$ cat config.mk
export PLATFORM = ihp-sg13g2
export DESIGN_NAME = gsim_mem_arbiter
export DESIGN_NICKNAME = d
export VERILOG_FILES = /design/src/rtl/gsim_mem_arbiter.sv
export SDC_FILE = /design/constraint.sdc
export NUM_CORES = 1
export LEC_CHECK = 0
export BUFFER_PORTS_ARGS = -buffer_cell sg13g2_buf_2
export CAP_MARGIN = 20
export CORE_AREA = 22 22 168 171
export DETAILED_ROUTE_END_ITERATION = 8
export DIE_AREA = 0 0 190 193
export HOLD_SLACK_MARGIN = 0.05
export MAX_ROUTING_LAYER = Metal4
export SLEW_MARGIN = 0
export SYNTH_ARGS = -nofsm -noshare
export SYNTH_HDL_FRONTEND = slang
export SYNTH_SLANG_ARGS = --single-unit
$ cat constraint.sdc
create_clock -name i_clk -period 2.2 [get_ports i_clk]
set_input_delay 0.11 -clock i_clk [delete_from_list [all_inputs] [get_ports i_clk]]
set_output_delay 0.11 -clock i_clk [all_outputs]
set_load 0.005 [all_outputs]
$ cat src/rtl/gsim_mem_arbiter.sv
// Round-robin arbiter sharing one matrix-memory read port between two GSIM engines.
// Define GSIM_ARB_DOUT_REG_EN to register o_dout / o_dout_vld0/1 (one cycle of added latency).
module gsim_mem_arbiter #(
    parameter int ADDR_W = 10,
    parameter int DATA_W = 256,
    parameter int DEPTH  = 4
) (
    input  logic                   i_clk,
    input  logic                   i_reset,
    input  logic                   i_req0,
    input  logic                   i_req1,
    input  logic [ADDR_W-1:0]      i_addr0,
    input  logic [ADDR_W-1:0]      i_addr1,
    output logic                   o_gnt0,
    output logic                   o_gnt1,
    output logic                   o_mem_rreq,
    output logic [ADDR_W-1:0]      o_mem_addr,
    input  logic                   i_mem_rrdy,
    input  logic [DATA_W-1:0]      i_mem_dout,
    input  logic                   i_mem_dout_vld,
    output logic [DATA_W-1:0]      o_dout,
    output logic                   o_dout_vld0,
    output logic                   o_dout_vld1,
    output logic [$clog2(DEPTH):0] o_outstanding,
    output logic                   o_err
);

    localparam int PTR_W = $clog2(DEPTH);
    localparam int CNT_W = PTR_W + 1;

    logic             prio;
    logic [PTR_W-1:0] wr_ptr;
    logic [PTR_W-1:0] rd_ptr;
    logic [CNT_W-1:0] count;
    logic             err;
    logic [DEPTH-1:0] tag_mem;

    logic full;
    logic empty;
    logic elig0;
    logic elig1;
    logic sel;
    logic issue;
    logic pop;
    logic err_set;
    logic head_id;

    always_comb begin
        full       = (count == CNT_W'(DEPTH));
        empty      = (count == '0);
        elig0      = i_req0 && !full;
        elig1      = i_req1 && !full;
        sel        = (elig0 && elig1) ? prio : elig1;
        o_mem_rreq = elig0 || elig1;
        o_mem_addr = '0;
        if (o_mem_rreq) begin
            o_mem_addr = sel ? i_addr1 : i_addr0;
        end
        issue   = o_mem_rreq && i_mem_rrdy;
        o_gnt0  = issue && !sel;
        o_gnt1  = issue && sel;
        // A return with nothing in flight is a protocol error and is dropped.
        pop     = i_mem_dout_vld && !empty;
        err_set = i_mem_dout_vld && empty;
        head_id = tag_mem[rd_ptr];
    end

    always_ff @(posedge i_clk) begin
        if (i_reset) begin
            prio   <= 1'b0;
            wr_ptr <= '0;
            rd_ptr <= '0;
            count  <= '0;
            err    <= 1'b0;
        end else begin
            if (issue) begin
                prio   <= !sel;
                wr_ptr <= wr_ptr + PTR_W'(1);
            end
            if (pop) begin
                rd_ptr <= rd_ptr + PTR_W'(1);
            end
            case ({issue, pop})
                2'b10:   count <= count + CNT_W'(1);
                2'b01:   count <= count - CNT_W'(1);
                default: count <= count;
            endcase
            if (err_set) begin
                err <= 1'b1;
            end
        end
    end

    // Owner tags only need to be valid between push and pop, so no reset.
    always_ff @(posedge i_clk) begin
        if (issue) begin
            tag_mem[wr_ptr] <= sel;
        end
    end

    assign o_outstanding = count;
    assign o_err         = err;

`ifdef GSIM_ARB_DOUT_REG_EN
    logic [DATA_W-1:0] dout_p1;
    logic              vld0_p1;
    logic              vld1_p1;

    // Return stage -> output register stage
    always_ff @(posedge i_clk) begin
        if (i_reset) begin
            dout_p1 <= '0;
            vld0_p1 <= 1'b0;
            vld1_p1 <= 1'b0;
        end else begin
            vld0_p1 <= pop && !head_id;
            vld1_p1 <= pop && head_id;
            if (pop) begin
                dout_p1 <= i_mem_dout;
            end
        end
    end

    assign o_dout      = dout_p1;
    assign o_dout_vld0 = vld0_p1;
    assign o_dout_vld1 = vld1_p1;
`else
    assign o_dout      = i_mem_dout;
    assign o_dout_vld0 = pop && !head_id;
    assign o_dout_vld1 = pop && head_id;
`endif

endmodule

# Yosys cells after proc, flatten, opt, wreduce, memory -nomap -nowiden
# Index checks and enable logic that the tools add are counted.
# W data, S select, Z words.
dict set report classes {
  n_addsub 4
  order_cmp 3
  eq_ne 3
  mux 9
  n_reduce_logical 18
}
# op count
set op_table {}
lappend op_table {{$mux W10} 2}
lappend op_table {{$logic_and A1 B1 Y1} 11}
lappend op_table {{$lt A2 B3 Y1 const B} 2}
lappend op_table {{$pmux W3 S2} 1}
lappend op_table {{$add A2 B1 Y2 const B} 2}
lappend op_table {{$bwmux W4} 1}
lappend op_table {{$logic_not A1 Y1} 4}
lappend op_table {{$add A3 B1 Y3 const B} 1}
lappend op_table {{$eq A3 B3 Y1 const B} 1}
lappend op_table {{$logic_not A3 Y1} 1}
lappend op_table {{$mux W1} 3}
lappend op_table {{$sub A3 B1 Y3 const B} 1}
lappend op_table {{$bmux W1 S2} 1}
lappend op_table {{$demux W1 S2} 1}
lappend op_table {{$eq A2 B1 Y1 const B} 1}
lappend op_table {{$eq A2 B2 Y1 const B} 1}
lappend op_table {{$ge A2 B1 Y1 const B} 1}
lappend op_table {{$reduce_bool A2 Y1} 1}
lappend op_table {{$logic_or A1 B1 Y1} 1}
dict set report totals {
  register_bits 13
  output_inout_bits 275
  wordCells 43
}

# Depth between registers and ports, before layout
# Gate-level depths: netlist (run 1).
dict set report depth {
  ltp_word 7
  ltp_mapped 6
}

# Worst setup path before layout (run 1)
# OpenSTA, ideal clock, no wires.
dict set report synth_timing {
  path_type {reg-to-output}
  startpoint {register count[1], in the netlist o_outstanding[1]}
  endpoint {output port o_mem_addr[2]}
  arrival_ps 931
  t_required_ps 2090
  slack_ps 1159
  path_stages_with_launch 7
  n_path_buf 2
  path_cell_list {dfrbpq_1 -> nor2_2 -> a221oi_1 -> buf_4 -> buf_8 -> mux2_1 -> and2_1}
}
dict set report synth_between {
  elab_chain_cells 7
  word_cells_on_any_way 9
  classes_between {1 x eq/ne; 3 x mux; 5 x reduce/logical}
}
# element line
set synth_rtl {}
lappend synth_rtl {{start: declaration} 34} ;# logic [CNT_W-1:0] count;
lappend synth_rtl {{start signal: assignment} 84} ;# 2'b10: count <= count + CNT_W'(1);
lappend synth_rtl {{start signal: assignment} 85} ;# 2'b01: count <= count - CNT_W'(1);
lappend synth_rtl {{start signal: assignment} 86} ;# default: count <= count;
lappend synth_rtl {{$eq A3 B3 Y1 *} 49} ;# full = (count == CNT_W'(DEPTH));
lappend synth_rtl {{$logic_not A1 Y1 *} {51, 52}}
lappend synth_rtl {{$logic_and A1 B1 Y1 (on tied branches)} {51, 52}}
lappend synth_rtl {{$logic_and A1 B1 Y1} 53} ;# sel = (elig0 && elig1) ? prio : elig1;
lappend synth_rtl {{$mux W1} 53}
lappend synth_rtl {{$mux W10} 57} ;# o_mem_addr = sel ? i_addr1 : i_addr0;
lappend synth_rtl {{$mux W10 *} 56} ;# if (o_mem_rreq) begin
lappend synth_rtl {{end: declaration} 17} ;# output logic [ADDR_W-1:0] o_mem_addr,
# Mark *: on every way between the ends. The rest lies on a longest branch, timed or not.

# Worst setup path in the final report (run 1)
dict set report layout_timing {
  startpoint {register count[1], in the netlist o_outstanding[1]}
  endpoint {output port o_mem_addr[6]}
}
# Same word-level chain as after synthesis.

==> summary.txt, run 1 <==
Power
  – Net Sw Frac: 0.183
  – Internal power: 0.524 mW
  – Sw power: 0.118 mW
  – Clock power share: 0.248
  – Flop pwr share: 0.568
  – Worst IR Drop VDD: around 2000 uV
  – Leak Pwr: approximately 1200 nW
  – Power Density: 293 nW/um2
  – Comb pwr share: 0.185

Layout
  – Fin nets: 447
  – Share of cells above drive strength 1: 0.311
  – Final instance area: 2200 um2
  – Register area: 637 um2
  – Area growth from synthesis to layout: -37.2%
  – Most frequent cells in the layout: buf_2, mux2_1, and2_1, dfrbpq_1, tiehi
  – Most common cell after layout, fill and taps aside: buf_2
  – Multi-input logic area: 902 um2
  – Antenna Cells: 0
  – Fillers: 1658

Drt
  – WL Metal3: approximately 5.2 mm
  – WL Metal2: between 3 and 4 mm
  – Post-route ant nets: 0
  – Drt initial violations: 56
  – 1st-pass router iterations: 4
  – Routed len/inst: approximately 56 um
  – # DRC: 0
  – WL final: 9.24 mm
  – Metal4 WL: between 1 and 1.5 mm
  – Via-per-instance ratio: 7.50
  – Vias: 1230

STA
  – Fin crit period: 1.55 ns
  – Maximum clock frequency: 647 MHz
  – Endpoints failing setup: 0
  – Final period util: 0.703
  – Hold Vio Cnt, Final: 0
  – Setup_tns: 0 ns
  – Max-fanout violation count: 0
  – Worst rel slew slack: 0.822
  – Clock Skews: 0.00163 ns
  – Final Max Slew Viols: 0
  – RSZ-0062 raised after global routing: false
  – Worst-Margin Slew: around 0.45 ns

Setup path
  – Worst-path fanout max: 6
  – Critical Path End Type: output pin
  – Worst R2R Setup Slack: ~1.0 ns
  – Critical-path top delay cell: a221oi_1
  – Startpoint types: register
  – Critical Path AT: 1.44 ns
  – Cells along the critical path: nor2_2 > a221oi_1 > buf_1 > mux2_1 > and2_1 > buf_2
  – Crit path required time: around 2.1 ns
  – Kind of critical path: reg -> out
  – Slowest cell delay on critical path: 0.38 ns

Floorplanning
  – Die area: 36700 um2
  – Die Ht: between 150 and 200 um
  – Core area: 21500 um2
  – Ports: 557
  – Initial Util: 0.163
  – Die Wd: roughly 190 um
  – Num rows: 39
  – Well-Tap Cells: 0

Clocking
  – CTS hold repair buffers: 0
  – CTS Buffer Depth: 2
  – Latest clock arrival within the worst-skew pair: 0.13 ns
  – Resize count post-CTS: 0
  – Worst-path clk slew: ~0.030 ns
  – CTS buffer count: 3
  – TritonCTS Sinks: 13
  – Root buffer cell: buf_8
  – Post-CTS setup buffers: 0
  – CTS tree: done
  – H-tree levels: 1

Yosys
  – Synthesized area per cell: 9.79 um2
  – Simple-Gate Fraction of Synth Area: 0.109
  – Mux contribution to synthesized area: 0.0891
  – Mapped Area: 3500 um2
  – Synth unique cells: 27
  – Synthesized flop and latch total: 13
  – Seq/Total Area, Yosys: 0.182
  – Post-synthesis compound-gate area fraction: 0.0466
  – Combinational family with the most area after synthesis: buffers and inverters
  – XOR/XNOR share of the synthesized area: 0.0124
  – YS warnings: 1
  – Synth Instances: 358

GRT
  – Largest net degree at the start of global routing: 9
  – Total global routing overflow: 0
  – Initial antenna violation count: 0
  – First-pass GRT wire length: ~12 mm
  – All-Layer GR Usage: 0.0442
  – Number of global-route vias before repair: 1399

Placement
  – GP Congestion: 0.681
  – Post-DP HPWL: 7.83 mm
  – Placed Area: 2120 um2
  – IO Port Bufs: 44

Worst hold path
  – Worst hold path type: in -> reg

Status
  – Status: finished clean

Job
  – Max-cap violations: 0
-- power by group through the flow --
| stage | Sequential (mW) | Combinational (mW) | Clock, mW |
|---|---|---|---|
| 2_1_floorplan | 0.366 | 0.182 | 0 |
| 3_3_place_gp | 0.367 | 0.118 | 0 |
| 3_5_place_dp | 0.369 | 0.120 | 0 |
| 4_1_cts | 0.366 | 0.121 | 0.164 |
| 5_1_grt | 0.367 | 0.133 | 0.174 |
| 6_report | 0.365 | 0.119 | 0.160 |
-- worst paths after layout --
path,startpoint,endpoint,cells past startpoint
worst max register to register,o_outstanding[1]$_SDFFE_PP0P_,prio$_SDFFE_PP0P_,5
worst min register to register,o_err$_SDFFE_PP0P_,o_err$_SDFFE_PP0P_,2
worst min-delay path,i_reset,o_err$_SDFFE_PP0P_,2
worst max-delay path,o_outstanding[1]$_SDFFE_PP0P_,o_mem_addr[6],6
-- critical path, delay by kind of cell (launching register included) --
family	cells	cell delay [ns]
DFF	1	0.20
and+or+nand+nor	2	0.15
muxes	1	0.21
AOI/OAI and AO/OA	1	0.38
buffers and inverters	2	0.36
-- cell usage after synthesis, drive strengths merged --
master / count / area (um2)
xnor2: 3 / 43.5
mux4: 1 / 38.1
buf: 262 / 1930
a21o: 1 / 12.7
nand3b: 3 / 38.1
nor2: 9 / 68.9
nor4: 1 / 21.8
nand2: 2 / 14.5
nand3: 3 / 27.2
a221oi: 1 / 14.5
nor3: 4 / 36.3
mux2: 15 / 274
a22oi: 2 / 21.7
and2: 13 / 118
inv: 6 / 32.7
tiehi: 1 / 7.26
nand2b: 2 / 18.1
and3: 1 / 12.7
o21ai: 4 / 36.3
nor2b: 3 / 27.2
dfrbpq: 13 / 637
a21oi: 8 / 78.0
-- cells by family (layout without fill, tap and decap cells) --
kind of cell | Yosys count | count (layout)
buf+inv | 268 | 62
simple gates | 41 | 41
compound gates | 16 | 16
mux | 16 | 16
flops | 13 | 13
xor+xnor | 3 | 3
other cells | 1 | 13
-- flip-flops by register name, summed over array words and instances, names as in the netlist --
register       count
prio               1
wr_ptr             2
o_outstanding      3
rd_ptr             2
tag_mem            4
o_err              1
-- per-stage QoR --
stage | instances | worst slack [ns] | util | power [mW] | hold WS (ns)
2_1_floorplan | 370 | 1.16 | - | 0.548 | 0.269
3_3_place_gp | 160 | 0.847 | 0.0987 | 0.486 | 0.220
3_5_place_dp | 160 | 0.776 | 0.0987 | 0.489 | 0.220
4_1_cts | 164 | 0.619 | 0.102 | 0.651 | 0.101
5_1_grt | 164 | 0.515 | 0.102 | 0.675 | 0.109
6_report | 164 | 0.654 | 0.102 | 0.643 | 0.106
-- layer usage --
layer | vias to the layer above | global-route usage | share of wire
Metal3 | 122 | 0.0637 | 0.56
Metal1 | 471 | - | -
Metal2 | 637 | 0.0435 | 0.33
Metal4 | 0 | 0.0190 | 0.11
Metal5 | - | - | 0
-- layout make-up --
cell class | instances | area share
multi-input combinational | 76 | 0.410
sequential | 13 | 0.290
timing repair buffer | 52 | 0.208
tie | 13 | 0.0429
clock buffer | 3 | 0.0322
inverter | 6 | 0.0149
clock inverter | 1 | 0.00248
(Power assumes the default switching activity.)
==> inputs of run 2 (changes only) <==
--- a/config.mk
+++ b/config.mk
@@ -7,9 +7,9 @@
 export LEC_CHECK = 0
 export BUFFER_PORTS_ARGS = -buffer_cell sg13g2_buf_2
 export CAP_MARGIN = 20
-export CORE_AREA = 22 22 168 171
+export CORE_AREA = 22 22 169 172
 export DETAILED_ROUTE_END_ITERATION = 8
-export DIE_AREA = 0 0 190 193
+export DIE_AREA = 0 0 191 194
 export HOLD_SLACK_MARGIN = 0.05
 export MAX_ROUTING_LAYER = Metal4
 export SLEW_MARGIN = 0
==> constraint.sdc (replaced) <==
create_clock -name i_clk -period 1.5 [get_ports i_clk]
set_input_delay 0.075 -clock i_clk [delete_from_list [all_inputs] [get_ports i_clk]]
set_output_delay 0.075 -clock i_clk [all_outputs]
set_load 0.005 [all_outputs]
==> run 2 against run 1 <==
Against the previous run: flip-flop and latch count did not move; sequential power rose by 47%; cell area rose by 0.33%; sequential share of layout area fell by 0.095 points; clock skew rose by 0.00084 ns; critical endpoint is now o_mem_addr[1].
==> summary.txt, run 2 (synthesized netlist as in run 1, its figures left out) <==
Power
  – Internal power: 0.769 mW
  – Net Sw Frac: 0.183
  – Flop pwr share: 0.568
  – Clock power share: 0.248
  – Comb pwr share: 0.184
  – Leak Pwr: 1220 nW
  – Tot Pwr: 0.943 mW
  – Worst IR Drop VDD: 1310 uV
  – Power Density: 427 nW/um2
  – Sw power: 0.172 mW

Drt
  – # DRC: 0
  – Post-route ant nets: 0
  – Routed len/inst: 61.4 um
  – Via-per-instance ratio: between 7 and 8
  – WL final: 10.1 mm
  – 1st-pass router iterations: 4
  – Vias: 1176
  – Drt initial violations: 59

Clocking
  – Root buffer cell: buf_8
  – CTS tree: done
  – TritonCTS Sinks: 13
  – Latest clock arrival within the worst-skew pair: 0.13 ns
  – CTS hold repair buffers: 0
  – Resize count post-CTS: 0
  – CTS Buffer Depth: 2
  – H-tree levels: 1
  – CTS buffer count: 3
  – Post-CTS setup buffers: 0
  – Worst-path clk slew: approximately 0.03 ns

Layout
  – Finished Layout Cells: roughly 170
  – Max reg flops: 4
  – Biggest register: tag_mem
  – Most frequent cells in the layout: buf_2, mux2_1, and2_1, dfrbpq_1, tiehi
  – Fin nets: 448
  – Fillers: 1662
  – Share of cells above drive strength 1: 0.309
  – Area growth from synthesis to layout: -37.0%
  – Most common cell after layout, fill and taps aside: buf_2
  – Antenna Cells: 0

Floorplanning
  – Num rows: 39
  – Ports: 557
  – Core area: roughly 22000 um2
  – Die Ht: roughly 190 um
  – Die Wd: 191 um
  – Die area: 37100 um2
  – Initial Util: 0.162
  – Well-Tap Cells: 0

STA
  – Fin crit period: 1.28 ns
  – Final period util: 0.855
  – RSZ-0062 raised after global routing: false
  – Hold Vio Cnt, Final: 0
  – Final Max Slew Viols: 0
  – Setup_tns: 0 ns
  – Worst-Margin Slew: approximately 0.43 ns
  – Maximum clock frequency: 780 MHz
  – Clock Skews: 0.00247 ns
  – Max-fanout violation count: 0
  – Worst hold slack: 0.0668 ns
  – Worst rel slew slack: 0.827
  – Endpoints failing setup: 0

GRT
  – Largest net degree at the start of global routing: 9
  – Initial antenna violation count: 0
  – Total global routing overflow: 0
  – First-pass GRT wire length: 12.6 mm
  – Number of global-route vias before repair: 1319
  – All-Layer GR Usage: 0.0472

Status
  – Status: finished clean

Placement
  – Post-DP HPWL: between 8 and 9 mm
  – IO Port Bufs: 44
  – Placed cell count: 161
  – GP Congestion: 0.641

Worst hold path
  – Hold Path End: o_err$_SDFFE_PP0P_
  – Worst Hold Depth: 2
  – Worst hold path type: in -> reg
  – Hold path start: i_reset

Job
  – Max-cap violations: 0

Setup path
  – Kind of critical path: reg -> out
  – Worst-path fanout max: 6
  – Reg2reg path depth: 5
  – Reg2reg end: prio$_SDFFE_PP0P_
  – Critical Path End Type: output pin
  – Crit path required time: approximately 1.4 ns
  – Worst R2R Setup Slack: 0.50 ns
  – Critical Path AT: 1.21 ns
  – Worst r2r src: o_outstanding[1]$_SDFFE_PP0P_
  – Startpoint types: register
==> run 2: changes by cell type in the layout (fill, tap and decap cells not counted), sizes merged <==
cell  delta
buf      +1
==> run 2: worst max-delay path by stage <==
stage	from	endpoint	slack (ns)
after floorplan	o_outstanding[1]$_SDFFE_PP0P_	o_mem_addr[2]	0.49
after global placement	o_outstanding[1]$_SDFFE_PP0P_	o_mem_addr[0]	0.34
after detailed placement	o_outstanding[1]$_SDFFE_PP0P_	o_mem_addr[9]	0.30
after CTS	o_outstanding[1]$_SDFFE_PP0P_	o_mem_addr[9]	0.15
after global routing	o_outstanding[1]$_SDFFE_PP0P_	o_mem_addr[0]	0.08
final	o_outstanding[1]$_SDFFE_PP0P_	o_mem_addr[1]	0.22
==> run 2: critical path, cell delays in order, from the launching register on <==
cell and delay (ns):
dfrbpq_1 0.20, nor2_2 0.08, a221oi_1 0.22, buf_1 0.22
mux2_1 0.20, and2_1 0.08, buf_2 0.08
==> run 2: layout make-up <==
type | count | area, um2 | share of cell area
tie cells | 13 | 94.3 | 0.0428
clock inverters | 1 | 5.44 | 0.00247
inverters | 6 | 32.7 | 0.0148
multi-input cells | 76 | 902 | 0.409
repair buffers | 53 | 464 | 0.211
clock buffers | 3 | 70.8 | 0.0321
flip-flops and latches | 13 | 637 | 0.289
==> run 2: power groups by stage <==
stage	logic (mW)	registers [mW]	clock network [mW]
floorplan	0.267	0.537	0
global placement	0.172	0.538	0
detailed placement	0.178	0.540	0
CTS	0.178	0.536	0.240
global route	0.193	0.538	0.257
finish	0.173	0.536	0.233
==> run 2: metal layers <==
layer | routed length [um] | vias up | global-route usage | share of wire
Metal1 | - | 475 | - | -
Metal3 | 5300 | 113 | 0.0632 | 0.52
Metal4 | 1230 | 0 | 0.0221 | 0.12
Metal2 | 3600 | 588 | 0.0511 | 0.36
Metal5 | 0 | - | - | 0
==> run 2: per-stage QoR <==
step / cell area, um2 / setup WS (ns) / util
floorplan: 3590 / 0.494 / -
global placement: 2130 / 0.344 / 0.0984
detailed placement: 2130 / 0.299 / 0.0984
CTS: 2210 / 0.148 / 0.102
global route: 2210 / 0.0754 / 0.102
finish: 2210 / 0.218 / 0.102
==> inputs of run 3 (changes only) <==
--- a/config.mk
+++ b/config.mk
@@ -8,6 +8,8 @@
 export BUFFER_PORTS_ARGS = -buffer_cell sg13g2_buf_2
 export CAP_MARGIN = 20
 export CORE_AREA = 22 22 169 172
+export CTS_BUF_LIST = sg13g2_buf_2
+export CTS_CLUSTER_DIAMETER = 40
 export DETAILED_ROUTE_END_ITERATION = 8
 export DIE_AREA = 0 0 191 194
 export HOLD_SLACK_MARGIN = 0.05
==> run 3 against run 2 <==
Against the previous run: power shrank 13%; cell count up 0.61%; clock power shrank 52%; largest cell class unchanged; register-to-register slack got worse by 0.07 ns.
==> summary.txt, run 3 (synthesized netlist as in run 1, its figures left out) <==
Clocking
  – Root buffer cell: buf_2
  – CTS hold repair buffers: 1
  – H-tree levels: 1
  – CTS buffer count: 3
  – Resize count post-CTS: 0
  – TritonCTS Sinks: 13
  – Post-CTS setup buffers: 0
  – CTS tree: done
  – Latest clock arrival within the worst-skew pair: between 0.15 and 0.2 ns
  – CTS Buffer Depth: 2
  – Worst-path clk slew: 0.08 ns

Layout
  – Fin nets: 449
  – Max reg flops: 4
  – Most common cell after layout, fill and taps aside: buf_2
  – Most frequent cells in the layout: buf_2, mux2_1, and2_1, dfrbpq_1, tiehi
  – Biggest register: tag_mem
  – Final instance area: 2180 um2
  – Share of cells above drive strength 1: 0.307
  – Antenna Cells: 0
  – Area growth from synthesis to layout: -37.8%

Drt
  – Vias: 1198
  – WL final: around 10 mm
  – Post-route ant nets: 0
  – Routed len/inst: 61.2 um
  – Via-per-instance ratio: about 7.2
  – # DRC: 0
  – Drt initial violations: 49
  – 1st-pass router iterations: 3

STA
  – Worst-Margin Slew: between 0.4 and 0.5 ns
  – RSZ-0062 raised after global routing: false
  – Hold Vio Cnt, Final: 0
  – Endpoints failing setup: 0
  – Final period util: 0.936
  – Worst rel slew slack: 0.834
  – Final Max Slew Viols: 0
  – Setup_tns: 0 ns
  – Worst hold slack: 0.120 ns
  – Fin crit period: 1.40 ns
  – Maximum clock frequency: 712 MHz
  – Clock Skews: approximately 0.0051 ns
  – Max-fanout violation count: 0

Placement
  – Post-DP HPWL: 8.65 mm
  – Placed Area: approximately 2100 um2
  – GP Congestion: 0.641
  – IO Port Bufs: 44

Floorplanning
  – Die Ht: 194 um
  – Initial Util: 0.162
  – Die Wd: 191 um
  – Well-Tap Cells: 0
  – Ports: between 500 and 600
  – Die area: 37100 um2
  – Num rows: 39
  – Core area: 21700 um2

Setup path
  – Reg2reg end: prio$_SDFFE_PP0P_
  – Crit path required time: around 1.4 ns
  – Worst-path fanout max: 6
  – Reg2reg path depth: 5
  – Worst r2r src: o_outstanding[1]$_SDFFE_PP0P_
  – WP buf/inv: 2
  – Worst R2R Setup Slack: 0.43 ns
  – Slowest cell delay on critical path: 0.27 ns
  – Family with the most delay on the worst path: buffers and inverters
  – Critical Path AT: 1.33 ns
  – Kind of critical path: reg -> out
  – Critical Path End Type: output pin
  – Startpoint types: register
  – Cells along the critical path: nor2_2 > a221oi_1 > buf_1 > mux2_1 > and2_1 > buf_2
  – Critical-path top delay cell: a221oi_1

Job
  – Max-cap violations: 0

GRT
  – Number of global-route vias before repair: 1319
  – Largest net degree at the start of global routing: 9
  – GR Util Metal2: 0.0501
  – Global routing's busiest layer: Metal3
  – Initial antenna violation count: 0
  – Global-route track usage on Metal4: 0.0221
  – Metal3 Usage GRT: 0.0632
  – First-pass GRT wire length: approximately 13 mm
  – All-Layer GR Usage: 0.0469
  – Total global routing overflow: 0

Power
  – Tot Pwr: 0.818 mW
  – Worst IR Drop VDD: 1540 uV
  – Leak Pwr: 1220 nW
  – Power Density: 375 nW/um2

Worst hold path
  – Worst hold path type: in -> reg
  – Hold Path End: o_err$_SDFFE_PP0P_
  – Hold path start: i_mem_dout_vld
  – Worst Hold Depth: 3

Status
  – Status: finished clean
-- run 3: worst reg2reg max path, stage delays in order, from the launching register on --
cell	delay (ns)
dfrbpq_1	0.23
nor2_2	0.08
a221oi_1	0.27
buf_1	0.20
and2_1	0.13
nor3_1	0.05
-- run 3: report_power, final --
group	switching (mW)	total [mW]	internal [mW]
clock network	0.0684	0.112	0.0422
registers	0.0154	0.530	0.515
logic	0.0750	0.176	0.101
total	0.159	0.818	0.658
-- run 3: through the flow --
stage          worst slack [ns]  cells    util
2_1_floorplan             0.494    370       -
6_report                 0.0959    166   0.101
3_5_place_dp              0.299    161  0.0984
3_3_place_gp              0.344    161  0.0984
4_1_cts                  0.0891    166   0.101
5_1_grt                0.000963    166   0.101
-- run 3: per-layer routing --
layer   up-vias  wire [um]
Metal1      474          -
Metal2      612       3620
Metal5        -          0
Metal4        0       1200
Metal3      112       5330
-- run 3: layout make-up --
type | count | area [um2]
clock inverter | 1 | 5.44
clock buffer | 3 | 27.2
inverter | 6 | 32.7
timing repair buffer | 54 | 481
sequential | 13 | 637
multi-input combinational | 76 | 902
tie | 13 | 94.3
fill | 1664 | 19500
-- run 3: how the worst max path moves through the flow --
stage / start / to / slack (ns) / cells after the start
finish: o_outstanding[1]$_SDFFE_PP0P_ / o_mem_addr[9] / 0.1 / 6
global route: o_outstanding[1]$_SDFFE_PP0P_ / o_mem_addr[0] / 0.001 / 6
CTS: o_outstanding[1]$_SDFFE_PP0P_ / o_mem_addr[9] / 0.09 / 6
detailed placement: o_outstanding[1]$_SDFFE_PP0P_ / o_mem_addr[9] / 0.30 / 6
global placement: o_outstanding[1]$_SDFFE_PP0P_ / o_mem_addr[0] / 0.34 / 6
floorplan: o_outstanding[1]$_SDFFE_PP0P_ / o_mem_addr[2] / 0.49 / 6
